This design was run with modified .lib files in place of the original ASAP7 PDK's. Gate delays, capacitances and power were changed (see the excerpt below), so these are not the results of the original ASAP7. The PDK's .lef, .gds and wire RC files are unchanged.

$ cat src/rtl/alu_share_arbiter.sv
// alu_share_arbiter: round-robin sharing of one external combinational ALU between two requesters
module alu_share_arbiter #(
  parameter int CNT_W   = 16,
  parameter bit RR_INIT = 1'b0
) (
  input  logic             clk,
  input  logic             reset,
  input  logic [1:0]       req_valid,
  output logic [1:0]       req_ready,
  input  logic [31:0]      req_instr_0,
  input  logic [31:0]      req_instr_1,
  input  logic [31:0]      req_a_0,
  input  logic [31:0]      req_a_1,
  input  logic [31:0]      req_b_0,
  input  logic [31:0]      req_b_1,
  output logic [31:0]      alu_instruction,
  output logic [31:0]      alu_regA,
  output logic [31:0]      alu_regB,
  input  logic [31:0]      alu_result,
  input  logic [2:0]       alu_flags,
  output logic [1:0]       rsp_valid,
  input  logic [1:0]       rsp_ready,
  output logic [31:0]      rsp_result_0,
  output logic [31:0]      rsp_result_1,
  output logic [2:0]       rsp_flags_0,
  output logic [2:0]       rsp_flags_1,
  output logic [CNT_W-1:0] op_count
);
  logic [1:0] eligible;
  logic [1:0] grant;
  logic       prio;
  // a full buffer that is draining this cycle can accept the next result
  assign eligible = req_valid & (~rsp_valid | rsp_ready);
  assign grant[0] = ~reset & eligible[0] & (~eligible[1] | ~prio);
  assign grant[1] = ~reset & eligible[1] & (~eligible[0] | prio);
  assign req_ready = grant;
  assign alu_instruction = grant[0] ? req_instr_0 : grant[1] ? req_instr_1 : '0;
  assign alu_regA        = grant[0] ? req_a_0     : grant[1] ? req_a_1     : '0;
  assign alu_regB        = grant[0] ? req_b_0     : grant[1] ? req_b_1     : '0;
  always_ff @(posedge clk) begin
    if (reset) begin
      rsp_valid    <= '0;
      rsp_result_0 <= '0;
      rsp_result_1 <= '0;
      rsp_flags_0  <= '0;
      rsp_flags_1  <= '0;
      op_count     <= '0;
      prio         <= RR_INIT;
    end else begin
      rsp_valid <= grant | (rsp_valid & ~rsp_ready);
      op_count  <= op_count + {{(CNT_W-1){1'b0}}, |grant};
      if (grant[0]) begin
        rsp_result_0 <= alu_result;
        rsp_flags_0  <= alu_flags;
        prio         <= 1'b1;
      end
      if (grant[1]) begin
        rsp_result_1 <= alu_result;
        rsp_flags_1  <= alu_flags;
        prio         <= 1'b0;
      end
    end
  end
endmodule

$ cat config.mk
export PLATFORM = asap7
export DESIGN_NAME = alu_share_arbiter
export DESIGN_NICKNAME = d
export VERILOG_FILES = /design/src/rtl/alu_share_arbiter.sv
export SDC_FILE = /design/constraint.sdc
export NUM_CORES = 1
export LEC_CHECK = 0
export BC_NLDM_LIB_FILES = /design/modified/asap7sc7p5t_AO_RVT_FF_nldm_211120.lib /design/modified/asap7sc7p5t_INVBUF_RVT_FF_nldm_220122.lib /design/modified/asap7sc7p5t_OA_RVT_FF_nldm_211120.lib /design/modified/asap7sc7p5t_SIMPLE_RVT_FF_nldm_211120.lib /design/modified/asap7sc7p5t_SEQ_RVT_FF_nldm_220123.lib
export BUFFER_PORTS_ARGS = -buffer_cell BUFx3_ASAP7_75t_R
export CAP_MARGIN = 30
export CORE_UTILIZATION = 43
export CORNER = BC
export CTS_CLUSTER_DIAMETER = 10
export DETAILED_ROUTE_END_ITERATION = 6
export PLACE_DENSITY = 0.91
export SYNTH_ARGS = -nofsm -noshare
export SYNTH_HDL_FRONTEND = slang
export SYNTH_SLANG_ARGS = --single-unit
$ cat constraint.sdc
# times in ps, capacitances in fF
create_clock -name clk -period 216 [get_ports clk]
set_input_delay 21.6 -clock clk [delete_from_list [all_inputs] [get_ports clk]]
set_output_delay 21.6 -clock clk [all_outputs]
set_load 3 [all_outputs]
$ cat asap7_excerpts/config.mk
# Excerpt of asap7/config.mk
# A value set with ?= is a default, which the design's own settings replace.
export DONT_USE_CELLS          = *x1p*_ASAP7* *xp*_ASAP7*
export DONT_USE_CELLS          += SDF* ICG*
export IO_PLACER_H             ?= M4
export IO_PLACER_V             ?= M5
export MIN_ROUTING_LAYER       ?= M2
export MIN_CLK_ROUTING_LAYER   ?= M4
export MAX_ROUTING_LAYER       ?= M7
$ cat asap7_excerpts/tech.lef
# Excerpt of asap7/lef/asap7_tech_1x_201209.lef
LAYER M2
  TYPE ROUTING ;
  DIRECTION HORIZONTAL ;
  WIDTH 0.018 ;
  PITCH 0.045 0.036 ;
END M2
LAYER M3
  TYPE ROUTING ;
  DIRECTION VERTICAL ;
  PITCH 0.036 ;
  WIDTH 0.018 ;
END M3
LAYER M4
  TYPE ROUTING ;
  DIRECTION HORIZONTAL ;
  PITCH 0.048 ;
  WIDTH 0.024 ;
END M4
LAYER M5
  TYPE ROUTING ;
  DIRECTION VERTICAL ;
  PITCH 0.048 ;
  WIDTH 0.024 ;
END M5
LAYER M6
  TYPE ROUTING ;
  DIRECTION HORIZONTAL ;
  PITCH 0.064 ;
  WIDTH 0.032 ;
END M6
LAYER M7
  TYPE ROUTING ;
  DIRECTION VERTICAL ;
  PITCH 0.064 ;
  WIDTH 0.032 ;
  TYPE ROUTING ;
  DIRECTION VERTICAL ;
END M7
# Excerpt of asap7/lef/asap7sc7p5t_28_R_1x_220121a.lef
SITE asap7sc7p5t
  CLASS CORE ;
  SIZE 0.054 BY 0.270 ;
END asap7sc7p5t
$ cat asap7_excerpts/setRC.tcl
# Excerpt of asap7/setRC.tcl
# kohm/um and fF/um, for estimates until the routed wires are extracted.
set_layer_rc -layer M2 -resistance 4.62311E-02 -capacitance 1.84542E-01
set_layer_rc -layer M3 -resistance 3.63251E-02 -capacitance 1.53955E-01
set_layer_rc -layer M4 -resistance 2.03083E-02 -capacitance 1.89434E-01
set_layer_rc -layer M5 -resistance 1.93005E-02 -capacitance 1.71593E-01
set_layer_rc -layer M6 -resistance 1.18619E-02 -capacitance 1.76146E-01
set_layer_rc -layer M7 -resistance 1.25311E-02 -capacitance 1.47030E-01
set_wire_rc -signal -resistance 3.23151E-02 -capacitance 1.73323E-01
set_wire_rc -clock -resistance 5.13971E-02 -capacitance 1.44549E-01
$ cat asap7_excerpts/modified/cells.lib
/* modified .lib: these are not the original PDK's values */
/* An excerpt, not the whole library; the values are the modified ones that the flow read. It holds,
   for a selection of cell families, the type with the most total area after synthesis of run 1.
   Some cells of the worst setup path after synthesis of run 1 are included. Some of that path's
   arcs have their delay table, with only the index points near the path's slews and loads. Of an
   arc's conditions, only those that set its delay on the path are kept. The other tables are
   samples, cut to their first index points. All files have the units and conditions of the first.
   Other cells, attributes and tables are omitted. */
/* /design/modified/asap7sc7p5t_AO_RVT_FF_nldm_211120.lib (modified) */
library (asap7sc7p5t_AO_RVT_FF_nldm_211120) {
  delay_model : table_lookup;
  capacitive_load_unit (1,ff);
  leakage_power_unit : "1pW";
  time_unit : "1ps";
  voltage_unit : "1V";
  input_threshold_pct_fall : 50;
  input_threshold_pct_rise : 50;
  nom_voltage : 0.77;
  output_threshold_pct_fall : 50;
  output_threshold_pct_rise : 50;
  slew_lower_threshold_pct_fall : 10;
  slew_lower_threshold_pct_rise : 10;
  slew_upper_threshold_pct_fall : 90;
  slew_upper_threshold_pct_rise : 90;
  lu_table_template (delay_template_7x7_x1) {
    variable_1 : input_net_transition;
    variable_2 : total_output_net_capacitance;
  }
  power_lut_template (power_template_7x7_x1) {
    variable_1 : input_transition_time;
    variable_2 : total_output_net_capacitance;
  }
  cell (AO22x1_ASAP7_75t_R) {
    area : 0.13122;
    leakage_power () {
      value : 66.1274;
    }
    pin (Y) {
      direction : output;
      function : "(A1 * A2) + (B1 * B2)";
      timing () {
        related_pin : "A2";
        timing_sense : positive_unate;
        timing_type : combinational;
        when : "(A1 * !B1 * B2)";
        cell_fall (delay_template_7x7_x1) {
          index_1 ("5, 10");
          index_2 ("2.88, 5.76");
          values ( \
            "22.3039, 28.9146", \
            "23.3806, 29.9843" \
          );
        }
      }
      internal_power () {
        related_pin : "B2";
        when : "(!A1 * !A2 * B1)";
        rise_power (power_template_7x7_x1) {
          index_1 ("5, 10");
          index_2 ("0.72, 1.44");
          values ( \
            "0.144008, 0.149896", \
            "0.139121, 0.144667" \
          );
        }
      }
    }
    pin (A1) {
      direction : input;
      capacitance : 0.510599;
    }
    pin (A2) {
      direction : input;
      capacitance : 0.554844;
    }
    pin (B1) {
      direction : input;
      capacitance : 0.540568;
    }
    pin (B2) {
      direction : input;
      capacitance : 0.573339;
    }
  }
}
/* /design/modified/asap7sc7p5t_INVBUF_RVT_FF_nldm_220122.lib (modified) */
library (asap7sc7p5t_INVBUF_RVT_FF_nldm_211120) {
  lu_table_template (delay_template_7x7_x1) {
    variable_1 : input_net_transition;
    variable_2 : total_output_net_capacitance;
  }
  cell (BUFx2_ASAP7_75t_R) {
    area : 0.0729;
    leakage_power () {
      value : 63.4944;
    }
    pin (Y) {
      direction : output;
      function : "A";
    }
    pin (A) {
      direction : input;
      capacitance : 0.721303;
    }
  }
  cell (BUFx3_ASAP7_75t_R) {
    area : 0.08748;
    pin (Y) {
      direction : output;
      function : "A";
      timing () {
        related_pin : "A";
        timing_sense : positive_unate;
        timing_type : combinational;
        cell_fall (delay_template_7x7_x1) {
          index_1 ("5, 10");
          index_2 ("2.88, 5.76, 11.52");
          values ( \
            "10.615, 12.7066, 16.4008", \
            "11.8586, 13.945, 17.6407" \
          );
        }
      }
    }
    pin (A) {
      direction : input;
      capacitance : 0.866891;
    }
  }
  cell (BUFx6f_ASAP7_75t_R) {
    area : 0.1458;
    pin (Y) {
      direction : output;
      function : "A";
      timing () {
        related_pin : "A";
        timing_sense : positive_unate;
        timing_type : combinational;
        cell_fall (delay_template_7x7_x1) {
          index_1 ("5, 10");
          index_2 ("5.76, 11.52");
          values ( \
            "10.2356, 12.3459", \
            "11.5378, 13.6637" \
          );
        }
      }
    }
    pin (A) {
      direction : input;
      capacitance : 1.66645;
    }
  }
  cell (INVx1_ASAP7_75t_R) {
    area : 0.04374;
    leakage_power () {
      value : 19.2436;
    }
    pin (Y) {
      direction : output;
      function : "!A";
    }
    pin (A) {
      direction : input;
      capacitance : 0.840971;
    }
  }
  cell (INVx3_ASAP7_75t_R) {
    area : 0.0729;
    pin (Y) {
      direction : output;
      function : "!A";
      timing () {
        related_pin : "A";
        timing_sense : negative_unate;
        timing_type : combinational;
        cell_fall (delay_template_7x7_x1) {
          index_1 ("5, 10, 20");
          index_2 ("5.76, 11.52, 23.04");
          values ( \
            "5.33731, 8.56872, 14.993", \
            "6.47924, 9.6732, 16.142", \
            "8.32997, 12.0328, 18.4695" \
          );
        }
      }
    }
    pin (A) {
      direction : input;
      capacitance : 2.41012;
    }
  }
}
/* /design/modified/asap7sc7p5t_OA_RVT_FF_nldm_211120.lib (modified) */
library (asap7sc7p5t_OA_RVT_FF_nldm_211120) {
  lu_table_template (delay_template_7x7_x1) {
    variable_1 : input_net_transition;
    variable_2 : total_output_net_capacitance;
  }
  power_lut_template (power_template_7x7_x1) {
    variable_1 : input_transition_time;
    variable_2 : total_output_net_capacitance;
  }
  cell (OAI21x1_ASAP7_75t_R) {
    area : 0.11664;
    leakage_power () {
      value : 63.1865;
    }
    pin (Y) {
      direction : output;
      function : "(!A1 * !A2) + (!B)";
      timing () {
        related_pin : "A1";
        timing_sense : negative_unate;
        timing_type : combinational;
        cell_rise (delay_template_7x7_x1) {
          index_1 ("10, 20, 40");
          index_2 ("5.76, 11.52");
          values ( \
            "25.799, 43.0152", \
            "29.6407, 46.6645", \
            "37.2423, 54.3416" \
          );
        }
      }
      internal_power () {
        related_pin : "B";
        when : "(!A1 * A2)";
        rise_power (power_template_7x7_x1) {
          index_1 ("5, 10");
          index_2 ("0.72, 1.44");
          values ( \
            "0.331765, 0.33818", \
            "0.324079, 0.32795" \
          );
        }
      }
    }
    pin (A1) {
      direction : input;
      capacitance : 1.27639;
    }
    pin (A2) {
      direction : input;
      capacitance : 1.11129;
    }
    pin (B) {
      direction : input;
      capacitance : 1.42026;
    }
  }
}
/* /design/modified/asap7sc7p5t_SIMPLE_RVT_FF_nldm_211120.lib (modified) */
library (asap7sc7p5t_SIMPLE_RVT_FF_nldm_250407) {
  lu_table_template (delay_template_7x7) {
    variable_1 : input_net_transition;
    variable_2 : total_output_net_capacitance;
  }
  cell (AND3x1_ASAP7_75t_R) {
    area : 0.08748;
    cell_leakage_power : 52.2307;
    leakage_power () {
      value : 52.2307;
    }
    pin (Y) {
      direction : output;
      function : "(A * B * C)";
      timing () {
        related_pin : "A";
        timing_sense : positive_unate;
        timing_type : combinational;
        cell_rise (delay_template_7x7) {
          index_1 ("5, 10");
          index_2 ("0.72, 1.44");
          values ( \
            "14.2706, 16.59", \
            "15.4083, 17.7147" \
          );
        }
      }
    }
    pin (A) {
      direction : input;
      capacitance : 0.95385;
    }
    pin (B) {
      direction : input;
      capacitance : 0.894173;
    }
    pin (C) {
      direction : input;
      capacitance : 0.942309;
    }
  }
  cell (NAND2x1_ASAP7_75t_R) {
    area : 0.08748;
    cell_leakage_power : 34.3207;
    leakage_power () {
      value : 34.3207;
    }
    pin (Y) {
      direction : output;
      function : "(!A) + (!B)";
      timing () {
        related_pin : "A";
        timing_sense : negative_unate;
        timing_type : combinational;
        cell_rise (delay_template_7x7) {
          index_1 ("5, 10");
          index_2 ("0.72, 1.44");
          values ( \
            "8.76308, 11.0256", \
            "10.6152, 12.8913" \
          );
        }
      }
    }
    pin (A) {
      direction : input;
      capacitance : 1.24083;
    }
    pin (B) {
      direction : input;
      capacitance : 1.24263;
    }
  }
  cell (NOR2x1_ASAP7_75t_R) {
    area : 0.08748;
    cell_leakage_power : 34.8634;
    leakage_power () {
      value : 34.8634;
    }
    pin (Y) {
      direction : output;
      function : "(!A * !B)";
      timing () {
        related_pin : "A";
        timing_sense : negative_unate;
        timing_type : combinational;
        cell_rise (delay_template_7x7) {
          index_1 ("5, 10, 20");
          index_2 ("0.72, 1.44, 2.88");
          values ( \
            "5.4229, 6.93272, 9.88574", \
            "6.39697, 7.95498, 10.9228", \
            "7.65188, 9.50947, 12.8072" \
          );
        }
      }
    }
    pin (A) {
      direction : input;
      capacitance : 1.30733;
    }
    pin (B) {
      direction : input;
      capacitance : 1.32503;
    }
  }
  cell (OR3x1_ASAP7_75t_R) {
    area : 0.08748;
    cell_leakage_power : 44.4121;
    leakage_power () {
      value : 44.4121;
    }
    pin (Y) {
      direction : output;
      function : "(A) + (B) + (C)";
      timing () {
        related_pin : "A";
        timing_sense : positive_unate;
        timing_type : combinational;
        cell_rise (delay_template_7x7) {
          index_1 ("5, 10");
          index_2 ("0.72, 1.44");
          values ( \
            "11.5832, 13.9967", \
            "13.215, 15.6315" \
          );
        }
      }
    }
    pin (A) {
      direction : input;
      capacitance : 0.68638;
    }
    pin (B) {
      direction : input;
      capacitance : 0.643846;
    }
    pin (C) {
      direction : input;
      capacitance : 0.678581;
    }
  }
  cell (XNOR2x2_ASAP7_75t_R) {
    area : 0.16038;
    cell_leakage_power : 126.579;
    leakage_power () {
      value : 126.579;
    }
    pin (Y) {
      direction : output;
      function : "(A * B) + (!A * !B)";
      timing () {
        related_pin : "A";
        timing_sense : non_unate;
        timing_type : combinational;
        cell_rise (delay_template_7x7) {
          index_1 ("5, 10");
          index_2 ("1.44, 2.88, 5.76");
          values ( \
            "23.6382, 26.2231, 30.8638", \
            "24.9554, 27.5464, 32.1824" \
          );
        }
      }
    }
    pin (A) {
      direction : input;
      capacitance : 1.30951;
    }
    pin (B) {
      direction : input;
      capacitance : 1.22735;
    }
  }
}
/* /design/modified/asap7sc7p5t_SEQ_RVT_FF_nldm_220123.lib (modified) */
library (asap7sc7p5t_SEQ_RVT_FF_nldm_220123) {
  lu_table_template (delay_template_7x7) {
    variable_1 : input_net_transition;
    variable_2 : total_output_net_capacitance;
  }
  power_lut_template (passive_power_template_7x1) {
    variable_1 : input_transition_time;
  }
  cell (DFFHQNx1_ASAP7_75t_R) {
    area : 0.2916;
    leakage_power () {
      value : 113.024;
    }
    pin (QN) {
      direction : output;
      function : "IQN";
      timing () {
        related_pin : "CLK";
        timing_sense : non_unate;
        timing_type : rising_edge;
        cell_fall (delay_template_7x7) {
          index_1 ("5, 10");
          index_2 ("2.88, 5.76");
          values ( \
            "39.0716, 47.4", \
            "40.5093, 48.8368" \
          );
        }
      }
    }
    pin (CLK) {
      direction : input;
      capacitance : 0.615972;
      internal_power () {
        when : "(!D * !QN)";
        fall_power (passive_power_template_7x1) {
          index_1 ("5, 10, 20");
          values ( \
            "0.532855, 0.528554, 0.524725" \
          );
        }
      }
    }
    pin (D) {
      direction : input;
      capacitance : 0.733193;
    }
    ff (IQN,IQNN) {
      clocked_on : "CLK";
      next_state : "!D";
    }
  }
}
The following results are with the modified .lib, not the original.
**Cells and area after synthesis of run 1, for the excerpt's cell types**

Instances and area:

| library cell | number | area of all instances (sq um) |
|---|---|---|
| DFFHQNx1 | 89 | 25.952 |
| AO22x1 | 91 | 11.941 |
| OAI21x1 | 39 | 4.549 |
| INVx1 | 92 | 4.024 |
| AND3x1 | 42 | 3.674 |
| BUFx2 | 27 | 1.968 |
| BUFx6f | 10 | 1.458 |
| BUFx3 | 9 | 0.787 |
| NOR2x1 | 9 | 0.787 |
| OR3x1 | 9 | 0.787 |
| XNOR2x2 | 2 | 0.321 |
| NAND2x1 | 2 | 0.175 |
| INVx3 | 1 | 0.073 |
| other types (19) | 123 | 13.589 |
| total | 545 | 70.086 |

**Cell delays on the worst setup path before layout of run 1**

OpenSTA, ideal clock, no wires.

- Path kind: reg-to-output
- Clock arrival at the launching flip-flop: 0.0 ps

Arcs:

| library cell | timing arc | transitions | slew at the input (ps) | load (fF) | cell delay (ps) |
|---|---|---|---|---|---|
| DFFHQNx1 | CLK -> QN | rise -> fall | 0.0 | 3.35 | 39.0 |
| OAI21x1 | A1 -> Y | fall -> rise | 25.3 | 6.65 | 34.3 |
| AO211x2 | B -> Y | rise -> rise | 53.5 | 1.67 | 27.6 |
| BUFx6f | A -> Y | rise -> rise | 9.8 | 9.31 | 12.4 |
| INVx3 | A -> Y | rise -> fall | 9.8 | 5.99 | 6.6 |
| BUFx6f | A -> Y | fall -> fall | 8.7 | 6.48 | 11.5 |
| BUFx3 | A -> Y | fall -> fall | 6.9 | 5.55 | 13.0 |
| AO22x1 | A2 -> Y | fall -> fall | 9.6 | 3.00 | 23.6 |

- Data arrival time: 167.9 ps
- Required time: 194.4 ps
- Path slack: 26.5 ps

The following results are with the modified .lib, not the original.
==> impl_metrics.env, run 1 <==
export IMPL_clock_latency_ps=39
export IMPL_startpoint="prio"
export IMPL_grt_busiest_layer="M2"
export IMPL_final_common_cell="BUFx3"
export IMPL_r2r_start="prio"
export IMPL_cts_sinks=89
export IMPL_netlist_top_cells_area="DFFHQNx1 37%, AO22x1 17%, OAI21x1 6.5%, INVx1 5.7%, OA21x2 5.4%"
export IMPL_path_max_fanout=16
export IMPL_synth_avg_cell_area_sq_um=0.129
export IMPL_worstPathRequired_ps=194
export IMPL_cp_start_kind="flop"
export IMPL_dr_wl_m4_microns=625
export IMPL_m3_usage_pct=27.8
export IMPL_wl_per_cell_microns=2.72
export IMPL_synth_warning_count=1
export IMPL_via_count=7797
export IMPL_fp_coreArea_sq_um=158
export IMPL_syn_num_nets=778
export IMPL_whs_ps=2.14
export IMPL_grt_pass1_vias=7426
export IMPL_cap_violations=0
export IMPL_grt_usage_pct=16.1
export IMPL_cts_buffers=9
export IMPL_portBuffers=418
export IMPL_place_inst=1033
export IMPL_via_per_inst=7.05
export IMPL_start_util_pct=44.5
export IMPL_routabilityCongestion=0.680
export IMPL_fin_worst_skew_ps=3.08
export IMPL_failed_checks="negative setup slack"
export IMPL_ant_nets=0
export IMPL_area_delta_synth_final_pct=64.1
export IMPL_setup_viol=96
export IMPL_m2_length_microns=804
export IMPL_fin_area_sq_um=115
export IMPL_placed_cell_area_sq_um=107
export IMPL_grtUsagem4_pct=14.6
export IMPL_tightest_slew_ps=99.0
export IMPL_dieArea_sq_um=218
export IMPL_period_minus_slack_ps=232
export IMPL_min_from="alu_result[30]"
export IMPL_critPathKind="reg2out"
export IMPL_power_density_nw_per_um2=14900
export IMPL_io_pins=419
export IMPL_h_tree_depth=3
export IMPL_synth_seq_cells=89
export IMPL_cts_tree="built"
export IMPL_status="complete, but fails checks"
export IMPL_fin_nets=1242
export IMPL_hpwl_microns=2370
export IMPL_antenna_cells=0
export IMPL_rsz0062_at_grt="yes"
export IMPL_fp_row_count=46
export IMPL_synth_top_cell_by_area="DFFHQNx1"
export IMPL_p_leak_nw=56.4
export IMPL_dr_wl_m3_microns=1190
export IMPL_synth_area_sq_um=70.1
export IMPL_fin_ws_ps=-15.5
export IMPL_synth_top_area_share_pct=37.0
export IMPL_grt_pass1_wl_microns=4200
export IMPL_timing_final_hold_violations=0
export IMPL_grt_max_degree=43
export IMPL_drive_gt1_share_pct=60.9
export IMPL_cp_end_kind="primary output"
export IMPL_slew_viol_final=0
export IMPL_synth_cell_type_count=32
export IMPL_fmax_mhz=4320
export IMPL_root_buffer="BUFx4"
export IMPL_fin_crit_sh_pct=107
export IMPL_crit_arrival_ps=210
export IMPL_synth_seq_area_share_pct=37.0
export IMPL_layout_common_cells="440 x BUFx3, 92 x INVx1, 89 x DFFHQNx1"
export IMPL_fp_dieW_microns=14.8
export IMPL_drt_first_pass_iters=4
export IMPL_drcViolationCount=0
export IMPL_dp_slack_ps=13.3
export IMPL_dieHeight_microns=14.8
export IMPL_fin_total_pwr_mw=1.72
export IMPL_final_instance_count_excl_fill=1106
export IMPL_max_slew_margin_pct=69.1
export IMPL_netlist_instances=545
export IMPL_cts_clk_slew_worst_paths_ps=18
export IMPL_grt_ovfl_total=0
export IMPL_use_m2_pct=27.8
export IMPL_hold_class="in2reg"
export IMPL_cts_buffer_depth=2
export IMPL_routed_wl_microns=3000
export IMPL_drt_initial_drc_count=250
export IMPL_vdd_drop_max_v=0.00516
power breakdown:
part,total [mW],internal (mW),switching [mW]
sequential,0.541,0.504,0.0369
combinational,0.723,0.382,0.341
clock,0.452,0.200,0.252
total,1.72,1.09,0.629
through the flow:
step | util (%) | TNS, ps
global route | 73.0 | -1894
floorplan | - | 0
finish | 73.0 | -1196
CTS | 72.4 | -1037
detailed placement | 68.1 | 0
global placement | 68.1 | 0
final timing paths:
path / endpoint / slack (ps) / depth (start not counted)
worst max-delay path: alu_regA[29] / -16 / 6
worst min-delay path: rsp_result_1[30] / 2 / 3
worst max register to register: rsp_result_1[3] / 7 / 6
worst min register to register: prio / 42 / 2
what timing repair did:
item                                   4_1_cts  5_1_grt
setup buffers                                9        0
gates resized for setup                     41       15
gates cloned                                 2        1
hold buffers                                37        8
endpoints found under the hold margin       72        8
setup endpoints to repair                   97       97
pin swaps                                    2        0
critical path, cell delays in order, from the launching register on:
cell and delay, ps:
DFFHQNx1 37, OA211x2 32, OR3x2 36, INVx5 11
BUFx12f 15, AO22x1 17, BUFx3 12
registers in the layout (all words and copies together) (netlist names):
name	count
op_count	16
prio	1
rsp_flags_0	3
rsp_flags_1	3
rsp_result_0	32
rsp_result_1	32
rsp_valid	2
kinds of logic (layout without fill, tap and decap cells):
| family | Yosys count | in the layout | synth area share (%) |
|---|---|---|---|
| DFF | 89 | 89 | 37.0 |
| and+or+nand+nor | 85 | 85 | 11.3 |
| AOI/OAI and AO/OA | 227 | 227 | 38.5 |
| buffers and inverters | 142 | 611 | 12.8 |
| xor gates and xnor gates | 2 | 2 | 0.458 |
layer usage:
| layer | up-vias | part of all wire (%) |
|---|---|---|
| M7 | - | 0 |
| M1 | 2840 | - |
| M4 | 300 | 21 |
| M2 | 3817 | 27 |
| M3 | 832 | 40 |
| M6 | 2 | 0 |
| M5 | 6 | 13 |
synthesized netlist by cell type, drive strengths merged:
library cell / count
AND2: 3
AND3: 42
AND4: 2
AND5: 3
AO21: 43
AO211: 2
AO22: 96
AO31: 4
AOI21: 1
AOI211: 2
BUF: 48
DFFHQN: 89
INV: 94
NAND2: 2
NAND3: 1
NOR2: 9
NOR3: 2
OA21: 37
OA211: 3
OAI21: 39
OR2: 5
OR3: 9
OR4: 6
OR5: 1
XNOR2: 2
final cells by class:
class	instances	area, sq um
repair inverters	1	0.0875
well taps	92	2.68
flip-flops and latches	89	26.0
clock inverters	3	0.248
fillers	739	42.6
multi-input cells	314	35.7
clock buffers	13	1.63
repair buffers	500	44.5
inverters	94	4.21
(Power assumes the default switching activity.)
==> inputs of run 2 (changes only) <==
Settings changed: CAP_MARGIN 30 to default, CELL_PAD_IN_SITES_DETAIL_PLACEMENT from default to 1, CELL_PAD_IN_SITES_GLOBAL_PLACEMENT from default to 1, CORE_ASPECT_RATIO from default to 0.9, CORE_UTILIZATION 43 to 30, PLACE_DENSITY 0.91 to 0.9.
The following results are with the modified .lib, not the original.
==> impl_metrics.env, run 2 (synthesis results as in run 1) <==
export IMPL_status="complete, but fails checks"
export IMPL_failed_checks="negative setup slack"
export IMPL_drive_gt1_share_pct=63.1
export IMPL_h_tree_depth=3
export IMPL_fp_row_count=53
export IMPL_drcViolationCount=0
export IMPL_grt_ovfl_total=0
export IMPL_hold_depth=3
export IMPL_p_leak_nw=60.1
export IMPL_path_max_fanout=14
export IMPL_critPathKind="reg2out"
export IMPL_grt_max_degree=72
export IMPL_r2r_end="rsp_result_1[9]"
export IMPL_dr_wl_m4_microns=434
export IMPL_crit_arrival_ps=212
export IMPL_drt_initial_drc_count=91
export IMPL_grt_usage_pct=12.5
export IMPL_min_from="alu_result[3]"
export IMPL_fin_ws_ps=-17.4
export IMPL_tns_ps=-1168
export IMPL_cp_start_kind="flop"
export IMPL_rr_worst_depth=6
export IMPL_timing_final_hold_violations=0
export IMPL_final_instance_count_excl_fill=1144
export IMPL_max_slew_margin_pct=66.5
export IMPL_routed_wl_microns=3290
export IMPL_start_util_pct=30.5
export IMPL_antenna_cells=0
export IMPL_grt_pass1_wl_microns=4530
export IMPL_cp_end_kind="primary output"
export IMPL_via_per_inst=6.84
export IMPL_slew_viol_final=0
export IMPL_fmax_mhz=4290
export IMPL_whs_ps=1.35
export IMPL_r2r_start="prio"
export IMPL_layout_common_cells="433 x BUFx3, 92 x INVx1, 89 x DFFHQNx1"
export IMPL_finalCoreUtilization_pct=52.3
export IMPL_setup_viol=96
export IMPL_routabilityCongestion=0.632
export IMPL_dieHeight_microns=16.5
export IMPL_fin_total_pwr_mw=1.78
export IMPL_clock_latency_ps=38
export IMPL_via_count=7829
export IMPL_fin_nets=1266
export IMPL_cts_buffer_depth=2
export IMPL_fin_crit_sh_pct=108
export IMPL_vdd_drop_max_v=0.00783
export IMPL_fp_coreArea_sq_um=230
export IMPL_area_delta_synth_final_pct=71.4
export IMPL_regToRegSetupSlack_ps=8
export IMPL_place_inst=1044
export IMPL_cts_tree="built"
export IMPL_worstPathRequired_ps=194
export IMPL_power_density_nw_per_um2=14800
export IMPL_rsz0062_at_grt="yes"
export IMPL_grt_pass1_vias=7827
export IMPL_cts_clk_slew_worst_paths_ps=19
export IMPL_dr_wl_m3_microns=1480
export IMPL_fin_worst_skew_ps=2.39
export IMPL_hpwl_microns=2400
export IMPL_portBuffers=418
export IMPL_hold_class="in2reg"
export IMPL_cts_buffers=9
export IMPL_final_common_cell="BUFx3"
export IMPL_tightest_slew_ps=107
export IMPL_ant_nets=0
export IMPL_period_minus_slack_ps=233
export IMPL_wl_per_cell_microns=2.87
export IMPL_io_pins=419
export IMPL_root_buffer="BUFx4"
export IMPL_cap_violations=0
export IMPL_cts_sinks=89
export IMPL_dieArea_sq_um=299
export IMPL_m2_length_microns=1030
export IMPL_min_to="rsp_result_1[3]"
export IMPL_biggestRegsByFlops="rsp_result_0 x32, rsp_result_1 x32, op_count x16"
export IMPL_top_layer="M5"
export IMPL_fp_dieW_microns=18.1
export IMPL_drt_first_pass_iters=4
==> run 2: repair_timing <==
item | 4_1_cts | 5_1_grt
setup buffers | 12 | 0
hold buffers | 38 | 14
resized for setup | 64 | 56
endpoints found under the hold margin | 73 | 14
cloned | 16 | 4
pin swaps | 5 | 2
endpoints found under the setup margin | 97 | 122
==> run 2: layout make-up <==
type,count,area (sq um)
Timing Repair inverter,3,0.248
Inverter,94,4.24
Multi-Input combinational cell,314,35.9
Fill cell,1689,109
Sequential cell,89,26.0
Clock inverter,4,0.598
Clock buffer,12,1.56
Tap cell,106,3.09
Timing Repair Buffer,522,48.5
==> run 2: report_power, final <==
| group | total [mW] | internal (mW) | switching (mW) |
|---|---|---|---|
| combinational | 0.769 | 0.414 | 0.355 |
| clock | 0.467 | 0.200 | 0.267 |
| sequential | 0.540 | 0.504 | 0.0367 |
==> run 2: critical path, cell delays in order (launching register included) <==
cell      delay [ps]
DFFHQNx1          37
OA211x2           33
OR3x2             31
BUFx6f            13
INVx6              6
BUFx6f            12
AO22x1            19
BUFx3             12
==> run 2: worst max-delay path by stage <==
| stage | endpoint | start | slack, ps |
|---|---|---|---|
| detailed placement | alu_instruction[3] | prio | 21 |
| floorplan | alu_regA[23] | rsp_valid[0] | 26 |
| global route | alu_regB[23] | prio | -22 |
| global placement | alu_instruction[3] | prio | 20 |
| finish | alu_regB[4] | prio | -17 |
| CTS | alu_regB[31] | prio | -13 |
==> run 2: metrics by stage <==
step                      cell area (sq um)  setup slack (ps)
after global placement                  108              20.2
after detailed placement                108              20.7
after CTS                               117             -13.0
final                                   120             -17.4
after floorplan                        70.1              26.5
after global routing                    120             -21.9
==> run 2: metal layers <==
layer,track usage (%),vias to the layer above
M1,-,2888
M2,22.6,4035
M3,24.0,663
M4,7.64,243
M5,7.44,0
M6,0,0
M7,0,-
==> inputs of run 3 (changes only) <==
Settings changed: HOLD_SLACK_MARGIN from default to 12.0, REMOVE_ABC_BUFFERS from default to 1.
The following results are with the modified .lib, not the original.
==> impl_metrics.env, run 3 (synthesis results as in run 1) <==
export IMPL_portBuffers=418
export IMPL_grt_usage_pct=13.3
export IMPL_final_common_cell="BUFx3"
export IMPL_grt_ovfl_total=0
export IMPL_max_slew_margin_pct=76.0
export IMPL_slew_viol_final=0
export IMPL_cts_tree="built"
export IMPL_fin_nets=1325
export IMPL_drt_initial_drc_count=179
export IMPL_vdd_drop_max_v=0.00676
export IMPL_status="complete, but fails checks"
export IMPL_power_density_nw_per_um2=14100
export IMPL_hpwl_microns=2500
export IMPL_cts_buffer_depth=2
export IMPL_worstPathRequired_ps=194
export IMPL_area_delta_synth_final_pct=75.7
export IMPL_path_max_fanout=52
export IMPL_rr_worst_depth=9
export IMPL_cts_sinks=89
export IMPL_cap_violations=0
export IMPL_tightest_slew_ps=76.9
export IMPL_grt_max_degree=53
export IMPL_drive_gt1_share_pct=67.0
export IMPL_cp_start_kind="flop"
export IMPL_h_tree_depth=3
export IMPL_grt_pass1_wl_microns=4790
export IMPL_p_leak_nw=61.8
export IMPL_drcViolationCount=0
export IMPL_start_util_pct=30.5
export IMPL_cp_depth=6
export IMPL_layout_common_cells="437 x BUFx3, 116 x BUFx2, 92 x INVx1"
export IMPL_fin_total_pwr_mw=1.74
export IMPL_fp_dieW_microns=18.1
export IMPL_setup_viol=97
export IMPL_slowest_delay_ps=42
export IMPL_grt_pass1_vias=8352
export IMPL_dieArea_sq_um=299
export IMPL_dieHeight_microns=16.5
export IMPL_fin_ws_ps=-18.9
export IMPL_cts_buffers=9
export IMPL_crit_buf_inv=3
export IMPL_rsz0062_at_grt="yes"
export IMPL_fmax_mhz=4260
export IMPL_crit_arrival_ps=213
export IMPL_clock_latency_ps=40
export IMPL_critPathSlowestCell="DFFHQNx1"
export IMPL_cp_end_kind="primary output"
export IMPL_wl_per_cell_microns=2.93
export IMPL_critPathKind="reg2out"
export IMPL_biggestRegsByFlops="rsp_result_0 x32, rsp_result_1 x32, op_count x16"
export IMPL_fp_row_count=53
export IMPL_timing_final_hold_violations=0
export IMPL_dp_slack_ps=11.9
export IMPL_ant_nets=0
export IMPL_fp_coreArea_sq_um=230
export IMPL_cp_cell_sequence="OA21x2 -> AO211x2 -> INVx3 -> BUFx10 -> AO22x2 -> BUFx3"
export IMPL_path_delay_family="compound AO/OA/AOI/OAI gates"
export IMPL_via_per_inst=6.85
export IMPL_routed_wl_microns=3530
export IMPL_root_buffer="BUFx4"
export IMPL_drt_first_pass_iters=4
export IMPL_failed_checks="negative setup slack"
export IMPL_fin_worst_skew_ps=2.81
export IMPL_hold_depth=4
export IMPL_fin_crit_sh_pct=109
export IMPL_cts_clk_slew_worst_paths_ps=20
export IMPL_via_count=8241
export IMPL_hold_class="in2reg"
export IMPL_routabilityCongestion=0.690
export IMPL_io_pins=419
export IMPL_antenna_cells=0
export IMPL_period_minus_slack_ps=235
run 3: power by group:
part / switching, mW / total [mW] / internal [mW]
Sequential: 0.0378 / 0.542 / 0.504
Combinational: 0.366 / 0.797 / 0.431
Clock: 0.277 / 0.403 / 0.127
Total: 0.680 / 1.74 / 1.06
run 3: path summary, 6_finish.rpt:
| check | start | to | slack [ps] |
|---|---|---|---|
| hold / removal | alu_result[20] | rsp_result_0[20] | 14 |
| setup reg to reg | prio | rsp_result_1[11] | -2 |
| hold reg to reg | prio | prio | 43 |
| setup / recovery | rsp_valid[1] | alu_instruction[3] | -19 |
run 3: worst reg2reg max path, stage by stage (launching register included):
cell and delay [ps]:
DFFHQNx1 37, OA211x2 33, OR3x2 31, BUFx6f 16, BUFx4f 15, BUFx3 12, BUFx10 17, AND3x1 30
AO21x1 15, BUFx2 10
run 3: area by class of cell:
| class | count | area (sq um) |
|---|---|---|
| repair inverters | 4 | 0.408 |
| clock inverters | 6 | 0.525 |
| fillers | 1715 | 106 |
| multi-input cells | 314 | 36.2 |
| flip-flops and latches | 89 | 26.0 |
| inverters | 94 | 4.24 |
| well taps | 106 | 3.09 |
| clock buffers | 10 | 0.991 |
| repair buffers | 580 | 51.7 |
run 3: what timing repair did:
item | 4_1_cts | 5_1_grt
gates resized for setup | 95 | 28
gates cloned | 13 | 2
hold buffers | 112 | 3
pin swaps | 3 | 9
hold endpoints to repair | 73 | 3
setup buffers | 10 | 5
setup endpoints to repair | 97 | 119
run 3: routing by layer:
metal / vias up / wire length (microns) / GRT usage, %
M1: 3006 / - / -
M2: 4232 / 1020 / 22.4
M3: 709 / 1540 / 25.1
M4: 292 / 538 / 9.27
M5: 2 / 428 / 9.63
M6: 0 / 0 / 0
M7: - / 0 / 0
run 3: through the flow:
stage | cell area, sq um | hold slack [ps] | TNS, ps | utilization [%] | instances
detailed placement | 108 | 34.5 | 0 | 46.9 | 1043
CTS | 122 | 13.0 | -1309 | 53.1 | 1194
global route | 123 | 12.3 | -1902 | 53.7 | 1203
finish | 123 | 14.0 | -1353 | 53.7 | 1203
floorplan | 65.3 | 25.1 | -16763 | - | 497
global placement | 108 | 34.4 | 0 | 46.9 | 1043
